Note: the PDK is modified. The flow below ran on ASAP7 with modified .lib files, in which the cells' delays, pin capacitances and power were randomly rescaled. The results are therefore not those of the original ASAP7. The other PDK files (.lef, .gds, wire RC) are unchanged.

## src/rtl/cm0_pmu_pkg.sv

```systemverilog
// Shared definitions for the PMU clock-gate sequencer: FSM encoding and default timing.
package cm0_pmu_pkg;

    typedef enum logic [1:0] {
        ST_RUN    = 2'b00,
        ST_DRAIN  = 2'b01,
        ST_GATED  = 2'b10,
        ST_WAKEUP = 2'b11
    } pmu_state_e;

    localparam int unsigned PMU_DRAIN_CYCLES_DEF = 4;
    localparam int unsigned PMU_WAKE_CYCLES_DEF  = 2;
    localparam int unsigned PMU_CNT_W_DEF        = 4;

    // SLEEP_ACK is high while the clock is gated or still being restored.
    function automatic logic state_is_asleep(input pmu_state_e s);
        return (s == ST_GATED) || (s == ST_WAKEUP);
    endfunction

endpackage

```

## src/rtl/cm0_pmu_acg.sv

```systemverilog
// Latch-based architectural clock gate; enable (or scan bypass) is captured while the clock is low.
module cm0_pmu_acg (
    input  logic clk_i,
    input  logic en_i,
    input  logic bypass_i,
    output logic gclk_o
);

    logic en_lat_q;

    always_latch begin
        if (!clk_i) begin
            en_lat_q <= en_i | bypass_i;
        end
    end

    assign gclk_o = clk_i & en_lat_q;

endmodule

```

## src/rtl/cm0_pmu_gate_cnt.sv

```systemverilog
// Loadable down-counter used for the DRAIN and WAKEUP intervals; saturates at zero.
module cm0_pmu_gate_cnt
    import cm0_pmu_pkg::*;
#(
    parameter int unsigned CNT_W = PMU_CNT_W_DEF
) (
    input  logic             clk_i,
    input  logic             rst_i,
    input  logic             load_i,
    input  logic [CNT_W-1:0] load_val_i,
    input  logic             dec_i,
    output logic             zero_o
);

    logic [CNT_W-1:0] cnt_q;
    logic [CNT_W-1:0] cnt_d;

    always_comb begin
        cnt_d = cnt_q;
        if (load_i) begin
            cnt_d = load_val_i;
        end else if (dec_i && (cnt_q != '0)) begin
            cnt_d = cnt_q - CNT_W'(1);
        end
    end

    always_ff @(posedge clk_i) begin
        if (rst_i) begin
            cnt_q <= '0;
        end else begin
            cnt_q <= cnt_d;
        end
    end

    assign zero_o = (cnt_q == '0);

endmodule

```

## src/rtl/cm0_pmu_gate_ctrl.sv

```systemverilog
// Sleep/wake sequencer driving the core clock gate: drain, gate and acknowledge, then restore and settle.
module cm0_pmu_gate_ctrl
    import cm0_pmu_pkg::*;
#(
    parameter bit          ACG          = 1'b1,
    parameter int unsigned DRAIN_CYCLES = PMU_DRAIN_CYCLES_DEF,
    parameter int unsigned WAKE_CYCLES  = PMU_WAKE_CYCLES_DEF,
    parameter int unsigned CNT_W        = PMU_CNT_W_DEF
) (
    input  logic       FCLK,
    input  logic       RESET,
    input  logic       SLEEP_REQ,
    input  logic       WAKE_REQ,
    input  logic       DBG_ACTIVE,
    input  logic       DFT_BYPASS,
    output logic       SLEEP_ACK,
    output logic       GATE_EN,
    output logic       GCLK,
    output logic [1:0] STATE
);

    localparam logic [CNT_W-1:0] DRAIN_LD = CNT_W'(DRAIN_CYCLES);
    localparam logic [CNT_W-1:0] WAKE_LD  = CNT_W'(WAKE_CYCLES);

    pmu_state_e       state_q, state_d;
    logic             armed_q, armed_d;
    logic             gate_en_q, gate_en_d;
    logic             ack_q, ack_d;
    logic             cnt_load, cnt_dec, cnt_zero;
    logic [CNT_W-1:0] cnt_val;
    logic             abort;

    assign abort = WAKE_REQ | ~SLEEP_REQ | DBG_ACTIVE;

    always_comb begin
        state_d  = state_q;
        armed_d  = armed_q;
        cnt_load = 1'b0;
        cnt_dec  = 1'b0;
        cnt_val  = '0;
        unique case (state_q)
            ST_RUN: begin
                if (!SLEEP_REQ) begin
                    armed_d = 1'b1;
                end else if (armed_q && !WAKE_REQ && !DBG_ACTIVE) begin
                    state_d  = ST_DRAIN;
                    armed_d  = 1'b0;
                    cnt_load = 1'b1;
                    cnt_val  = DRAIN_LD;
                end
            end
            ST_DRAIN: begin
                if (abort) begin
                    state_d = ST_RUN;
                end else if (cnt_zero) begin
                    state_d = ST_GATED;
                end else begin
                    cnt_dec = 1'b1;
                end
            end
            ST_GATED: begin
                if (abort) begin
                    state_d  = ST_WAKEUP;
                    cnt_load = 1'b1;
                    cnt_val  = WAKE_LD;
                end
            end
            ST_WAKEUP: begin
                if (cnt_zero) begin
                    state_d = ST_RUN;
                end else begin
                    cnt_dec = 1'b1;
                end
            end
            default: state_d = ST_RUN;
        endcase
    end

    // Outputs are derived from the next state so they register on the same edge as the transition.
    always_comb begin
        gate_en_d = (state_d == ST_GATED) ? ~ACG : 1'b1;
        ack_d     = state_is_asleep(state_d);
    end

    always_ff @(posedge FCLK) begin
        if (RESET) begin
            state_q   <= ST_RUN;
            armed_q   <= 1'b1;
            gate_en_q <= 1'b1;
            ack_q     <= 1'b0;
        end else begin
            state_q   <= state_d;
            armed_q   <= armed_d;
            gate_en_q <= gate_en_d;
            ack_q     <= ack_d;
        end
    end

    cm0_pmu_gate_cnt #(
        .CNT_W(CNT_W)
    ) u_cnt (
        .clk_i      (FCLK),
        .rst_i      (RESET),
        .load_i     (cnt_load),
        .load_val_i (cnt_val),
        .dec_i      (cnt_dec),
        .zero_o     (cnt_zero)
    );

    cm0_pmu_acg u_acg (
        .clk_i    (FCLK),
        .en_i     (gate_en_q),
        .bypass_i (DFT_BYPASS),
        .gclk_o   (GCLK)
    );

    assign GATE_EN   = gate_en_q;
    assign SLEEP_ACK = ack_q;
    assign STATE     = state_q;

endmodule

```

## config.mk

```make
export PLATFORM = asap7
export DESIGN_NAME = cm0_pmu_gate_ctrl
export DESIGN_NICKNAME = d
export VERILOG_FILES = /design/src/rtl/cm0_pmu_pkg.sv /design/src/rtl/cm0_pmu_acg.sv /design/src/rtl/cm0_pmu_gate_cnt.sv /design/src/rtl/cm0_pmu_gate_ctrl.sv
export SDC_FILE = /design/constraint.sdc
export NUM_CORES = 1
export LEC_CHECK = 0
export ABC_CLOCK_PERIOD_IN_PS = 230
export BC_NLDM_LIB_FILES = /design/modified/asap7sc7p5t_AO_RVT_FF_nldm_211120.lib /design/modified/asap7sc7p5t_INVBUF_RVT_FF_nldm_220122.lib /design/modified/asap7sc7p5t_OA_RVT_FF_nldm_211120.lib /design/modified/asap7sc7p5t_SIMPLE_RVT_FF_nldm_211120.lib /design/modified/asap7sc7p5t_SEQ_RVT_FF_nldm_220123.lib
export BUFFER_PORTS_ARGS = -buffer_cell BUFx2_ASAP7_75t_R
export CAP_MARGIN = 25
export CORE_AREA = 0.5 0.5 4.6 4.8
export CORNER = BC
export CTS_BUF_LIST = BUFx4_ASAP7_75t_R
export DETAILED_ROUTE_END_ITERATION = 8
export DIE_AREA = 0 0 5.1 5.3
export PLACE_DENSITY_LB_ADDON = 0.08
export SLEW_MARGIN = 30
export SYNTH_ARGS = -nofsm -noshare
export SYNTH_HDL_FRONTEND = slang
export SYNTH_SLANG_ARGS = --single-unit
```

## constraint.sdc

```tcl
# times in ps, capacitances in fF
create_clock -name FCLK -period 230 [get_ports FCLK]
set_input_delay 46 -clock FCLK [delete_from_list [all_inputs] [get_ports FCLK]]
set_output_delay 46 -clock FCLK [all_outputs]
set_load 0.5 [all_outputs]
```

## asap7_excerpts/config.mk

```make
# Excerpt of asap7/config.mk
# The design's config.mk overrides what is set with ?=.
export DONT_USE_CELLS          = *x1p*_ASAP7* *xp*_ASAP7*
export DONT_USE_CELLS          += SDF* ICG*
export MIN_ROUTING_LAYER       ?= M2
export MIN_CLK_ROUTING_LAYER   ?= M4
export MAX_ROUTING_LAYER       ?= M7
```

## asap7_excerpts/tech.lef

```lef
# Excerpt of asap7/lef/asap7_tech_1x_201209.lef
LAYER M1
  TYPE ROUTING ;
  DIRECTION VERTICAL ;
  PITCH 0.036 ;
  WIDTH 0.018 ;
END M1
LAYER M2
  TYPE ROUTING ;
  DIRECTION HORIZONTAL ;
  WIDTH 0.018 ;
  PITCH 0.045 0.036 ;
END M2
LAYER M3
  TYPE ROUTING ;
  DIRECTION VERTICAL ;
  PITCH 0.036 ;
  WIDTH 0.018 ;
END M3
LAYER M4
  TYPE ROUTING ;
  DIRECTION HORIZONTAL ;
  PITCH 0.048 ;
  WIDTH 0.024 ;
END M4
LAYER M5
  TYPE ROUTING ;
  DIRECTION VERTICAL ;
  PITCH 0.048 ;
  WIDTH 0.024 ;
END M5
LAYER M6
  TYPE ROUTING ;
  DIRECTION HORIZONTAL ;
  PITCH 0.064 ;
  WIDTH 0.032 ;
END M6
LAYER M7
  TYPE ROUTING ;
  DIRECTION VERTICAL ;
  PITCH 0.064 ;
  WIDTH 0.032 ;
  TYPE ROUTING ;
  DIRECTION VERTICAL ;
END M7
# Excerpt of asap7/lef/asap7sc7p5t_28_R_1x_220121a.lef
SITE asap7sc7p5t
  CLASS CORE ;
  SIZE 0.054 BY 0.270 ;
END asap7sc7p5t
```

## asap7_excerpts/setRC.tcl

```tcl
# Excerpt of asap7/setRC.tcl
# kohm/um and fF/um, for estimates until the routed wires are extracted.
set_layer_rc -layer M2 -resistance 4.62311E-02 -capacitance 1.84542E-01
set_layer_rc -layer M3 -resistance 3.63251E-02 -capacitance 1.53955E-01
set_layer_rc -layer M4 -resistance 2.03083E-02 -capacitance 1.89434E-01
set_layer_rc -layer M5 -resistance 1.93005E-02 -capacitance 1.71593E-01
set_layer_rc -layer M6 -resistance 1.18619E-02 -capacitance 1.76146E-01
set_layer_rc -layer M7 -resistance 1.25311E-02 -capacitance 1.47030E-01
set_wire_rc -signal -resistance 3.23151E-02 -capacitance 1.73323E-01
set_wire_rc -clock -resistance 5.13971E-02 -capacitance 1.44549E-01
```

## asap7_excerpts/modified/cells.lib

```liberty
/* Modified .lib (not the original ASAP7 values) */
/* Excerpt of the modified library that the flow read. Cells: for some kinds of gate, the type with
   the most instances after synthesis of run 1. The tables are samples, cut to their first index
   points. Units and nominal conditions, the same in each file, are given once. Other cells,
   attributes and tables are omitted. */
/* /design/modified/asap7sc7p5t_AO_RVT_FF_nldm_211120.lib (modified) */
library (asap7sc7p5t_AO_RVT_FF_nldm_211120) {
  delay_model : table_lookup;
  capacitive_load_unit (1,ff);
  leakage_power_unit : "1pW";
  time_unit : "1ps";
  voltage_unit : "1V";
  nom_voltage : 0.77;
  lu_table_template (delay_template_7x7_x1) {
    variable_1 : input_net_transition;
    variable_2 : total_output_net_capacitance;
  }
  cell (AOI21x1_ASAP7_75t_R) {
    area : 0.11664;
    leakage_power () {
      value : 68.6737;
    }
    pin (Y) {
      direction : output;
      function : "(!A1 * !B) + (!A2 * !B)";
      timing () {
        related_pin : "A1";
        timing_sense : negative_unate;
        timing_type : combinational;
        cell_rise (delay_template_7x7_x1) {
          index_1 ("5, 10, 20");
          index_2 ("0.36, 0.72, 1.44");
          values ( \
            "3.75993, 4.41275, 5.65661", \
            "4.35226, 5.078, 6.34341", \
            "5.16267, 5.99832, 7.49026" \
          );
        }
      }
    }
    pin (A1) {
      direction : input;
      capacitance : 1.00423;
    }
    pin (A2) {
      direction : input;
      capacitance : 0.882714;
    }
    pin (B) {
      direction : input;
      capacitance : 1.00571;
    }
  }
}
/* /design/modified/asap7sc7p5t_INVBUF_RVT_FF_nldm_220122.lib (modified) */
library (asap7sc7p5t_INVBUF_RVT_FF_nldm_211120) {
  lu_table_template (delay_template_7x7_x1) {
    variable_1 : input_net_transition;
    variable_2 : total_output_net_capacitance;
  }
  cell (BUFx2_ASAP7_75t_R) {
    area : 0.0729;
    leakage_power () {
      value : 39.1404;
    }
    pin (Y) {
      direction : output;
      function : "A";
      timing () {
        related_pin : "A";
        timing_sense : positive_unate;
        timing_type : combinational;
        cell_rise (delay_template_7x7_x1) {
          index_1 ("5, 10, 20");
          index_2 ("1.44, 2.88");
          values ( \
            "8.46978, 9.99623", \
            "9.4875, 11.0101", \
            "11.2911, 12.8041" \
          );
        }
      }
    }
    pin (A) {
      direction : input;
      capacitance : 0.559731;
    }
  }
  cell (INVx1_ASAP7_75t_R) {
    area : 0.04374;
    leakage_power () {
      value : 16.6343;
    }
    pin (Y) {
      direction : output;
      function : "!A";
      timing () {
        related_pin : "A";
        timing_sense : negative_unate;
        timing_type : combinational;
        cell_rise (delay_template_7x7_x1) {
          index_1 ("5, 10");
          index_2 ("0.72, 1.44");
          values ( \
            "4.47881, 6.18182", \
            "5.75337, 7.632" \
          );
        }
      }
    }
    pin (A) {
      direction : input;
      capacitance : 0.519624;
    }
  }
}
/* /design/modified/asap7sc7p5t_OA_RVT_FF_nldm_211120.lib (modified) */
library (asap7sc7p5t_OA_RVT_FF_nldm_211120) {
  lu_table_template (delay_template_7x7_x1) {
    variable_1 : input_net_transition;
    variable_2 : total_output_net_capacitance;
  }
  power_lut_template (power_template_7x7_x1) {
    variable_1 : input_transition_time;
    variable_2 : total_output_net_capacitance;
  }
  cell (OA21x2_ASAP7_75t_R) {
    area : 0.10206;
    leakage_power () {
      value : 47.3572;
    }
    pin (Y) {
      direction : output;
      function : "(A1 * B) + (A2 * B)";
      timing () {
        related_pin : "A1";
        timing_sense : positive_unate;
        timing_type : combinational;
        cell_rise (delay_template_7x7_x1) {
          index_1 ("5, 10");
          index_2 ("1.44, 2.88");
          values ( \
            "16.8847, 19.6166", \
            "18.4624, 21.195" \
          );
        }
      }
      internal_power () {
        related_pin : "B";
        when : "(!A1 * A2)";
        rise_power (power_template_7x7_x1) {
          index_1 ("5, 10");
          index_2 ("1.44, 2.88");
          values ( \
            "0.298485, 0.312298", \
            "0.290374, 0.303271" \
          );
        }
      }
    }
    pin (A1) {
      direction : input;
      capacitance : 0.457584;
    }
    pin (A2) {
      direction : input;
      capacitance : 0.479883;
    }
    pin (B) {
      direction : input;
      capacitance : 0.470878;
    }
  }
}
/* /design/modified/asap7sc7p5t_SIMPLE_RVT_FF_nldm_211120.lib (modified) */
library (asap7sc7p5t_SIMPLE_RVT_FF_nldm_250407) {
  lu_table_template (delay_template_7x7) {
    variable_1 : input_net_transition;
    variable_2 : total_output_net_capacitance;
  }
  power_lut_template (power_template_7x7) {
    variable_1 : input_transition_time;
    variable_2 : total_output_net_capacitance;
  }
  cell (AND2x2_ASAP7_75t_R) {
    area : 0.08748;
    cell_leakage_power : 62.1449;
    leakage_power () {
      value : 62.1449;
    }
    pin (Y) {
      direction : output;
      function : "(A * B)";
      timing () {
        related_pin : "A";
        timing_sense : positive_unate;
        timing_type : combinational;
        cell_rise (delay_template_7x7) {
          index_1 ("5, 10, 20");
          index_2 ("1.44, 2.88");
          values ( \
            "9.96866, 11.6756", \
            "10.634, 12.3393", \
            "11.8215, 13.5359" \
          );
        }
      }
      internal_power () {
        related_pin : "B";
        rise_power (power_template_7x7) {
          index_1 ("5, 10, 20");
          index_2 ("1.44, 2.88, 5.76");
          values ( \
            "0.537051, 0.554985, 0.572247", \
            "0.52893, 0.544606, 0.563614", \
            "0.51871, 0.528406, 0.548767" \
          );
        }
      }
    }
    pin (A) {
      direction : input;
      capacitance : 0.503319;
    }
    pin (B) {
      direction : input;
      capacitance : 0.51354;
    }
  }
  cell (NAND2x1_ASAP7_75t_R) {
    area : 0.08748;
    cell_leakage_power : 49.6555;
    leakage_power () {
      value : 49.6555;
    }
    pin (Y) {
      direction : output;
      function : "(!A) + (!B)";
      timing () {
        related_pin : "A";
        timing_sense : negative_unate;
        timing_type : combinational;
        cell_rise (delay_template_7x7) {
          index_1 ("5, 10");
          index_2 ("0.72, 1.44, 2.88");
          values ( \
            "7.52229, 9.46448, 13.2398", \
            "9.11216, 11.066, 14.867" \
          );
        }
      }
    }
    pin (A) {
      direction : input;
      capacitance : 0.906343;
    }
    pin (B) {
      direction : input;
      capacitance : 0.907662;
    }
  }
  cell (NOR3x1_ASAP7_75t_R) {
    area : 0.16038;
    cell_leakage_power : 25.2131;
    leakage_power () {
      value : 25.2131;
    }
    pin (Y) {
      direction : output;
      function : "(!A * !B * !C)";
      timing () {
        related_pin : "A";
        timing_sense : negative_unate;
        timing_type : combinational;
        cell_rise (delay_template_7x7) {
          index_1 ("5, 10");
          index_2 ("0.72, 1.44, 2.88");
          values ( \
            "3.92946, 5.13845, 7.46268", \
            "4.72753, 5.95271, 8.28348" \
          );
        }
      }
    }
    pin (A) {
      direction : input;
      capacitance : 1.17689;
    }
    pin (B) {
      direction : input;
      capacitance : 1.14512;
    }
    pin (C) {
      direction : input;
      capacitance : 1.1129;
    }
  }
  cell (OR3x1_ASAP7_75t_R) {
    area : 0.08748;
    cell_leakage_power : 43.684;
    leakage_power () {
      value : 43.684;
    }
    pin (Y) {
      direction : output;
      function : "(A) + (B) + (C)";
      timing () {
        related_pin : "A";
        timing_sense : positive_unate;
        timing_type : combinational;
        cell_rise (delay_template_7x7) {
          index_1 ("5, 10");
          index_2 ("0.72, 1.44, 2.88");
          values ( \
            "5.49204, 6.63636, 8.78119", \
            "6.26571, 7.41147, 9.56043" \
          );
        }
      }
    }
    pin (A) {
      direction : input;
      capacitance : 0.47066;
    }
    pin (B) {
      direction : input;
      capacitance : 0.441495;
    }
    pin (C) {
      direction : input;
      capacitance : 0.465313;
    }
  }
  cell (XNOR2x2_ASAP7_75t_R) {
    area : 0.16038;
    cell_leakage_power : 74.0952;
    leakage_power () {
      value : 74.0952;
    }
    pin (Y) {
      direction : output;
      function : "(A * B) + (!A * !B)";
      timing () {
        related_pin : "A";
        timing_sense : non_unate;
        timing_type : combinational;
        cell_rise (delay_template_7x7) {
          index_1 ("5, 10");
          index_2 ("1.44, 2.88");
          values ( \
            "17.0029, 18.8622", \
            "17.9504, 19.8141" \
          );
        }
      }
    }
    pin (A) {
      direction : input;
      capacitance : 0.790035;
    }
    pin (B) {
      direction : input;
      capacitance : 0.740468;
    }
  }
}
/* /design/modified/asap7sc7p5t_SEQ_RVT_FF_nldm_220123.lib (modified) */
library (asap7sc7p5t_SEQ_RVT_FF_nldm_220123) {
  lu_table_template (delay_template_7x7) {
    variable_1 : input_net_transition;
    variable_2 : total_output_net_capacitance;
  }
  power_lut_template (passive_power_template_7x1) {
    variable_1 : input_transition_time;
  }
  cell (DFFHQNx1_ASAP7_75t_R) {
    area : 0.2916;
    leakage_power () {
      value : 81.3769;
    }
    pin (QN) {
      direction : output;
      function : "IQN";
      timing () {
        related_pin : "CLK";
        timing_sense : non_unate;
        timing_type : rising_edge;
        cell_rise (delay_template_7x7) {
          index_1 ("5, 10, 20");
          index_2 ("0.72, 1.44");
          values ( \
            "29.7043, 32.6359", \
            "31.0885, 33.985", \
            "33.3447, 36.278" \
          );
        }
      }
    }
    pin (CLK) {
      direction : input;
      capacitance : 0.428048;
      internal_power () {
        when : "(!D * !QN)";
        fall_power (passive_power_template_7x1) {
          index_1 ("5, 10, 20");
          values ( \
            "0.715339, 0.709565, 0.704426" \
          );
        }
      }
    }
    pin (D) {
      direction : input;
      capacitance : 0.509507;
    }
    ff (IQN,IQNN) {
      clocked_on : "CLK";
      next_state : "!D";
    }
  }
  cell (DLLx1_ASAP7_75t_R) {
    area : 0.2187;
    leakage_power () {
      value : 71.7019;
    }
    pin (Q) {
      direction : output;
      function : "IQ";
      timing () {
        related_pin : "CLK";
        timing_sense : non_unate;
        timing_type : falling_edge;
        cell_rise (delay_template_7x7) {
          index_1 ("5, 10");
          index_2 ("0.72, 1.44, 2.88");
          values ( \
            "17.6656, 19.8681, 23.7205", \
            "19.0765, 21.2781, 25.1311" \
          );
        }
      }
    }
    pin (CLK) {
      direction : input;
      capacitance : 0.347594;
    }
    pin (D) {
      direction : input;
      capacitance : 0.413345;
    }
    latch (IQ,IQN) {
      data_in : "D";
      enable : "!CLK";
    }
  }
}
```

# results with the modified .lib
Word level (Yosys, flattened, before mapping). Index checks and enable logic that the tools add are counted.

Register bits after elaboration: 9. Latch bits: 1. Input port bits: 6. Word-level logic and storage cells: 53. Output and inout bits: 5.

$add $sub $neg: 1. Reduce and logical (&&, ||, !) cells: 11. Mux-type cells: 24. Bitwise logic cells: 5. Equal/unequal tests: 6.

Operators by type and width (number): 2-bit 2-to-1 mux (7); 1-bit 2-to-1 mux (9); 2-bit equality test, second input constant (4); 4-bit 2-to-1 mux (2); 2-bit one-hot mux with 4 select lines (1); 3-bit 2-to-1 mux (2); 3-bit one-hot mux with 2 select lines (1); 4-bit zero test (1); 1-bit one-hot mux with 2 select lines (2); 4-bit nonzero test (1); 4-bit by 1-bit subtractor with 4-bit output, second input constant (1); 1-bit logical AND (3); 1-bit bitwise OR (3); 2-bit by 1-bit equality test with 1-bit output, second input constant (1); 1-bit zero test (2); 2-bit zero test (1); 2-bit by 1-bit inequality test with 1-bit output, second input constant (1); 2-bit AND reduction (1); 2-bit nonzero test (1); 1-bit bitwise AND (1); 1-bit logical OR (1); 1-bit inverter (1).

Depth between registers and ports, before layout. Gate-level depths: netlist of run 1.

Depth after elaboration: 8. Depth in mapped cells: 6. Gate-level depth less buffers: 5.

Hierarchy. Synthesis of run 1 repeated with hierarchy kept, for this count alone.

Cell total of the unflattened synthesis: 67. Area, all modules: 8.194 um^2.

Modules (own cells, without submodules): cm0_pmu_gate_ctrl (cells each 36, instances 1, sequential area each 1.166 um^2, area each 4.287 um^2); cm0_pmu_gate_cnt (cells each 27, instances 1, sequential area each 1.166 um^2, area each 3.368 um^2); cm0_pmu_acg (cells each 4, instances 1, sequential area each 0.000 um^2, area each 0.539 um^2).

Cells and area after synthesis of run 1, for the excerpt's cell types.
Instances and area: DFFHQNx1 (number 8, area 2.333 um^2); OA21x2 (number 7, area 0.714 um^2); INVx1 (number 6, area 0.262 um^2); AND2x2 (number 5, area 0.437 um^2); OR3x1 (number 5, area 0.437 um^2); BUFx2 (number 4, area 0.292 um^2); AOI21x1 (number 2, area 0.233 um^2); NAND2x1 (number 2, area 0.175 um^2); DLLx1 (number 1, area 0.219 um^2); NOR3x1 (number 1, area 0.160 um^2); XNOR2x2 (number 1, area 0.160 um^2); other types (10) (number 17, area 1.852 um^2); all cells (number 59, area 7.275 um^2).

# results with the modified .lib
==> results.py, run 1 <==
metrics = {
    "final_layout": {
        "multi_input_area_um2": 4.053,
        "fin_area_um2": 9.258,
        "fin_util_pct": 56.44,
        "finalNetCount": 79,
        "diodes": 0,
        "final_common_cell": "BUFx2",
        "drive_gt1_share_pct": 51.39,
        "seqCellArea_um2": 2.552,
        "layout_common_cells": "BUFx2, DFFHQNx1, INVx1, OA21x2, BUFx4",
        "fill_cells": 106,
        "synthToLayoutAreaGrowth_pct": 27.26,
    },
    "status": {
        "status": "complete, but fails checks",
        "violations": "setup timing",
    },
    "placement": {
        "port_buffers": 10,
        "placed_area_um2": 8.588,
        "post-dp-hpwl_um": 83.50,
        "gp_congestion": 0.4805,
        "post-place-ws_ps": 28.86,
    },
    "grt": {
        "overflow": 0,
        "grt_pass1_wl_um": 194,
        "grt_usage_pct": 6.600,
        "grt_max_degree": 7,
        "grt_pass1_vias": 511,
    },
    "drt": {
        "wirelength_m2_um": 42,
        "vias_per_cell": 5.157,
        "drt_first_pass_iters": 2,
        "finalWirelength_um": 107,
        "dr_total_vias": 526,
        "wl_m4_um": 10,
        "m3WireLength_um": 51,
        "wl_per_cell_um": 1.049,
        "ant_nets": 0,
        "drc": 0,
        "drtIter0Drc": 3,
    },
    "synthesis": {
        "synth_warnings": 1,
        "syn_nets": 65,
        "yosys.cell_types.count": 21,
        "syn_area_um2": 7.275,
        "syn_avg_cell_area_um2": 0.1233,
        "synth_cells": 59,
        "ys_ff_latch": 9,
    },
    "cts": {
        "clkTransAtPathRegs_ps": 7,
        "cts_tree": "done",
        "postCtsSetupBuffers": 0,
        "clk_latency_ps": 33,
    },
    "critical_path": {
        "critPathMaxFanout": 1,
        "path_class": "latch2out",
        "endpoint_kind": "output pin",
        "arrival_ps": 192,
        "crit_required_ps": 184,
        "cp-start-kind": "latch",
    },
    "pwr": {
        "powerDensity_mw_per_mm2": 23830,
        "leakagePower_nw": 3.177,
        "ir_worst_vdd_uv": 6723,
        "p_total_mw": 0.2206,
    },
    "die": {
        "die_w_um": 5.100,
        "initial_core_util_pct": 44.35,
        "dieArea_um2": 27.03,
        "row_count": 15,
        "ios": 11,
        "die_h_um": 5.300,
        "design.core.area_um2": 16.40,
    },
    "sta": {
        "slew-limit-headroom_pct": 88.28,
        "rsz0062_at_grt": "true",
        "whs_ps": 21.96,
        "fin_worst_skew_ps": 0.6496,
        "tightest_slew_ps": 37.49,
        "hold_viol": 0,
        "slew_violations": 0,
        "setup_ws_ps": -7.511,
        "setup-violations-final": 2,
    },
    "worst_hold_path": {
        "hold_path.class": "in2reg",
    },
    "run": {
        "max_cap_violations": 0,
    },
}
## path summary, 6_finish.rpt
| kind | startpoint | endpoint | slack (ps) | cells after the start |
|---|---|---|---|---|
| setup / recovery | u_acg.en_lat_q | GCLK | -8 | 2 |
| hold / removal | RESET | armed_q | 22 | 2 |
| setup reg to reg | GATE_EN | u_acg.en_lat_q | 73 | 2 |
| hold reg to reg | u_cnt.cnt_q[3] | u_cnt.cnt_q[3] | 33 | 2 |
## area by class of cell
cell class                 count  area share (%)
sequential                     9           27.56
clock inverter                 1          0.4724
inverter                       7           4.094
clock buffer                   7           7.559
tap                           30           9.449
multi-input combinational     39           43.78
timing repair buffer           9           7.087
## cell families (layout without fill, tap and decap cells)
logic type,after synthesis,after routing,share of synthesized area (%)
AOI/OAI and AO/OA,18,18,27.45
latches,1,1,3.006
and+or+nand+nor,20,20,26.05
DFF,8,8,32.06
xor gates and xnor gates,1,1,2.204
buffers and inverters,11,24,9.218
## worst max-delay path, stage by stage, from the launching register on
cell	delay, ps
DLLx1	25
AND2x2	9
BUFx3	7
## power breakdown
part | total [mW] | internal (mW) | switching (mW)
Clock | 0.125 | 0.0974 | 0.0279
Combinational | 0.0306 | 0.0197 | 0.0109
Sequential | 0.0646 | 0.0613 | 0.00330
Total | 0.221 | 0.178 | 0.0421
## per-layer routing
metal	track usage [%]	part of all wire (%)
M2	12.54	39
M3	10.65	48
M4	7.434	9.3
M5	2.829	2.8
M6	0	0
M7	0	0
## flip-flops by register name, indices dropped and copies added (netlist names)
signal          cells
u_cnt.cnt_q         4
GATE_EN             1
SLEEP_ACK           1
STATE               1
armed_q             1
u_acg.en_lat_q      1
## synth_stat cells
cell type | n | area (um2)
OR2x2 | 3 | 0.2624
DFFHQNx1 | 8 | 2.333
OAI21x1 | 3 | 0.3499
NOR3x1 | 1 | 0.1604
INVx6 | 1 | 0.1166
INVx1 | 6 | 0.2624
AO21x1 | 2 | 0.1750
BUFx2 | 4 | 0.2916
NOR2x1 | 1 | 0.08748
AOI21x1 | 2 | 0.2333
XNOR2x2 | 1 | 0.1604
OA21x2 | 7 | 0.7144
OR3x1 | 5 | 0.4374
AND2x4 | 1 | 0.1458
OA211x2 | 3 | 0.3499
NAND2x1 | 2 | 0.1750
AND3x1 | 1 | 0.08748
AOI211x1 | 1 | 0.1750
AND2x2 | 5 | 0.4374
AND4x1 | 1 | 0.1021
DLLx1 | 1 | 0.2187
## timing repair
action,4_1_cts,5_1_grt
gates cloned,0,0
endpoints found under the setup margin,2,2
hold buffers,0,0
gates resized for setup,1,0
## stage by stage
stage | cells | TNS (ps)
6_report | 102 | -7.511
5_1_grt | 102 | -9.001
4_1_cts | 102 | -7.605
3_5_place_dp | 95 | 0
3_3_place_gp | 95 | 0
2_1_floorplan | 59 | 0
(Power assumes the default switching activity.)
==> run 2, diff against run 1 <==
--- a/config.mk
+++ b/config.mk
@@ -5,7 +5,7 @@
 export SDC_FILE = /design/constraint.sdc
 export NUM_CORES = 1
 export LEC_CHECK = 0
-export ABC_CLOCK_PERIOD_IN_PS = 230
+export ABC_CLOCK_PERIOD_IN_PS = 280
 export BC_NLDM_LIB_FILES = /design/modified/asap7sc7p5t_AO_RVT_FF_nldm_211120.lib /design/modified/asap7sc7p5t_INVBUF_RVT_FF_nldm_220122.lib /design/modified/asap7sc7p5t_OA_RVT_FF_nldm_211120.lib /design/modified/asap7sc7p5t_SIMPLE_RVT_FF_nldm_211120.lib /design/modified/asap7sc7p5t_SEQ_RVT_FF_nldm_220123.lib
 export BUFFER_PORTS_ARGS = -buffer_cell BUFx2_ASAP7_75t_R
 export CAP_MARGIN = 25
==> constraint.sdc (replaced) <==
# times in ps, capacitances in fF
create_clock -name FCLK -period 280 [get_ports FCLK]
set_input_delay 56 -clock FCLK [delete_from_list [all_inputs] [get_ports FCLK]]
set_output_delay 56 -clock FCLK [all_outputs]
set_load 0.5 [all_outputs]
# results with the modified .lib
==> results.py, run 2 (same netlist as run 1, synthesis figures left out) <==
metrics = {
    "placement": {
        "port_buffers": 10,
        "post-dp-hpwl_um": 83.50,
        "place_inst": 95,
        "gp_congestion": 0.4800,
    },
    "die": {
        "die_w_um": 5.100,
        "ios": 11,
        "die_h_um": 5.300,
        "initial_core_util_pct": 44.35,
        "row_count": 15,
        "design.core.area_um2": 16.40,
        "dieArea_um2": 27.03,
    },
    "final_layout": {
        "final_common_cell": "BUFx2",
        "layout_common_cells": "BUFx2, DFFHQNx1, INVx1, OA21x2, BUFx4",
        "top_register": "u_cnt.cnt_q",
        "synthToLayoutAreaGrowth_pct": 27.06,
        "drive_gt1_share_pct": 51.39,
        "largest_register_ffs": 4,
        "fill_cells": 105,
        "finalNetCount": 79,
        "stdcell_count": 102,
        "diodes": 0,
    },
    "sta": {
        "setup-tns-final_ps": 0,
        "fin_worst_skew_ps": 0.6457,
        "whs_ps": 31.96,
        "rsz0062_at_grt": "false",
        "hold_viol": 0,
        "slew_violations": 0,
        "tightest_slew_ps": 37.49,
        "slew-limit-headroom_pct": 88.28,
        "setup-violations-final": 0,
    },
    "critical_path": {
        "r2r_start": "GATE_EN",
        "arrival_ps": 217,
        "endpoint_kind": "output pin",
        "crit_required_ps": 224,
        "slowest_stage": "DLLx1",
        "path_class": "latch2out",
        "crit_start": "u_acg.en_lat_q",
        "crit_family": "latches",
        "max_stage_delay_ps": 25,
        "critPathBufInv": 1,
        "cp-start-kind": "latch",
        "path_cells": "AND2x2, BUFx2",
        "critPathMaxFanout": 1,
    },
    "drt": {
        "wirelength_m2_um": 42,
        "wl_m4_um": 10,
        "drt_first_pass_iters": 2,
        "ant_nets": 0,
        "m3WireLength_um": 51,
        "dr_total_vias": 526,
        "vias_per_cell": 5.157,
        "drtIter0Drc": 3,
        "finalWirelength_um": 107,
        "drc": 0,
        "wl_per_cell_um": 1.049,
    },
    "run": {
        "max_cap_violations": 0,
    },
    "status": {
        "status": "finished, final reports clean",
    },
    "pwr": {
        "powerDensity_mw_per_mm2": 19280,
        "leakagePower_nw": 3.167,
        "ir_worst_vdd_uv": 5497,
    },
    "cts": {
        "cts-hold-fix-buffers": 0,
        "clkTransAtPathRegs_ps": 7,
        "ctsResizeCount": 0,
        "postCtsSetupBuffers": 0,
        "clk_latency_ps": 33,
        "cts_tree": "done",
    },
    "grt": {
        "overflow": 0,
        "grt_pass1_vias": 514,
        "grt_max_degree": 7,
        "grt_pass1_wl_um": 196,
        "grt_usage_pct": 6.629,
    },
    "worst_hold_path": {
        "hold_path.class": "in2reg",
        "hp-start": "RESET",
    },
}
[run 2: area by class of cell]
class,count,area [um2],area share [%]
multi-input combinational,39,4.053,43.85
tap,30,0.8748,9.464
timing repair buffer,9,0.6561,7.098
clock buffer,7,0.6853,7.413
inverter,7,0.3791,4.101
sequential,9,2.552,27.60
clock inverter,1,0.04374,0.4732
[run 2: path summary, 6_finish.rpt]
check	to	slack, ps	cells past startpoint
max	GCLK	7	2
min	armed_q	32	2
max reg2reg	u_acg.en_lat_q	98	2
min reg2reg	u_cnt.cnt_q[3]	33	2
[run 2: power by group]
part	internal, mW	leakage (nW)	total (mW)	switching, mW
registers	0.0504	0.738	0.0531	0.00271
clock network	0.0773	0.303	0.100	0.0227
logic	0.0162	2.13	0.0252	0.00898
[run 2: per-stage QoR]
step	power (mW)	area [um2]	util (%)	setup WS [ps]
final	0.1782	9.244	56.36	7.096
after global routing	0.1836	9.244	56.36	5.582
after CTS	0.1791	9.244	56.36	6.983
after detailed placement	0.09232	8.588	52.36	43.86
after global placement	0.09224	8.588	52.36	44.00
after floorplan	0.08069	7.275	-	51.75
[run 2: metal layers]
| layer | share of wire [%] | track usage (%) | up-vias |
|---|---|---|---|
| M3 | 48 | 10.65 | 23 |
| M5 | 1.9 | 2.829 | 0 |
| M7 | 0 | 0 | - |
| M6 | 0 | 0 | 0 |
| M1 | - | - | 222 |
| M2 | 39 | 12.70 | 275 |
| M4 | 9.3 | 7.434 | 6 |
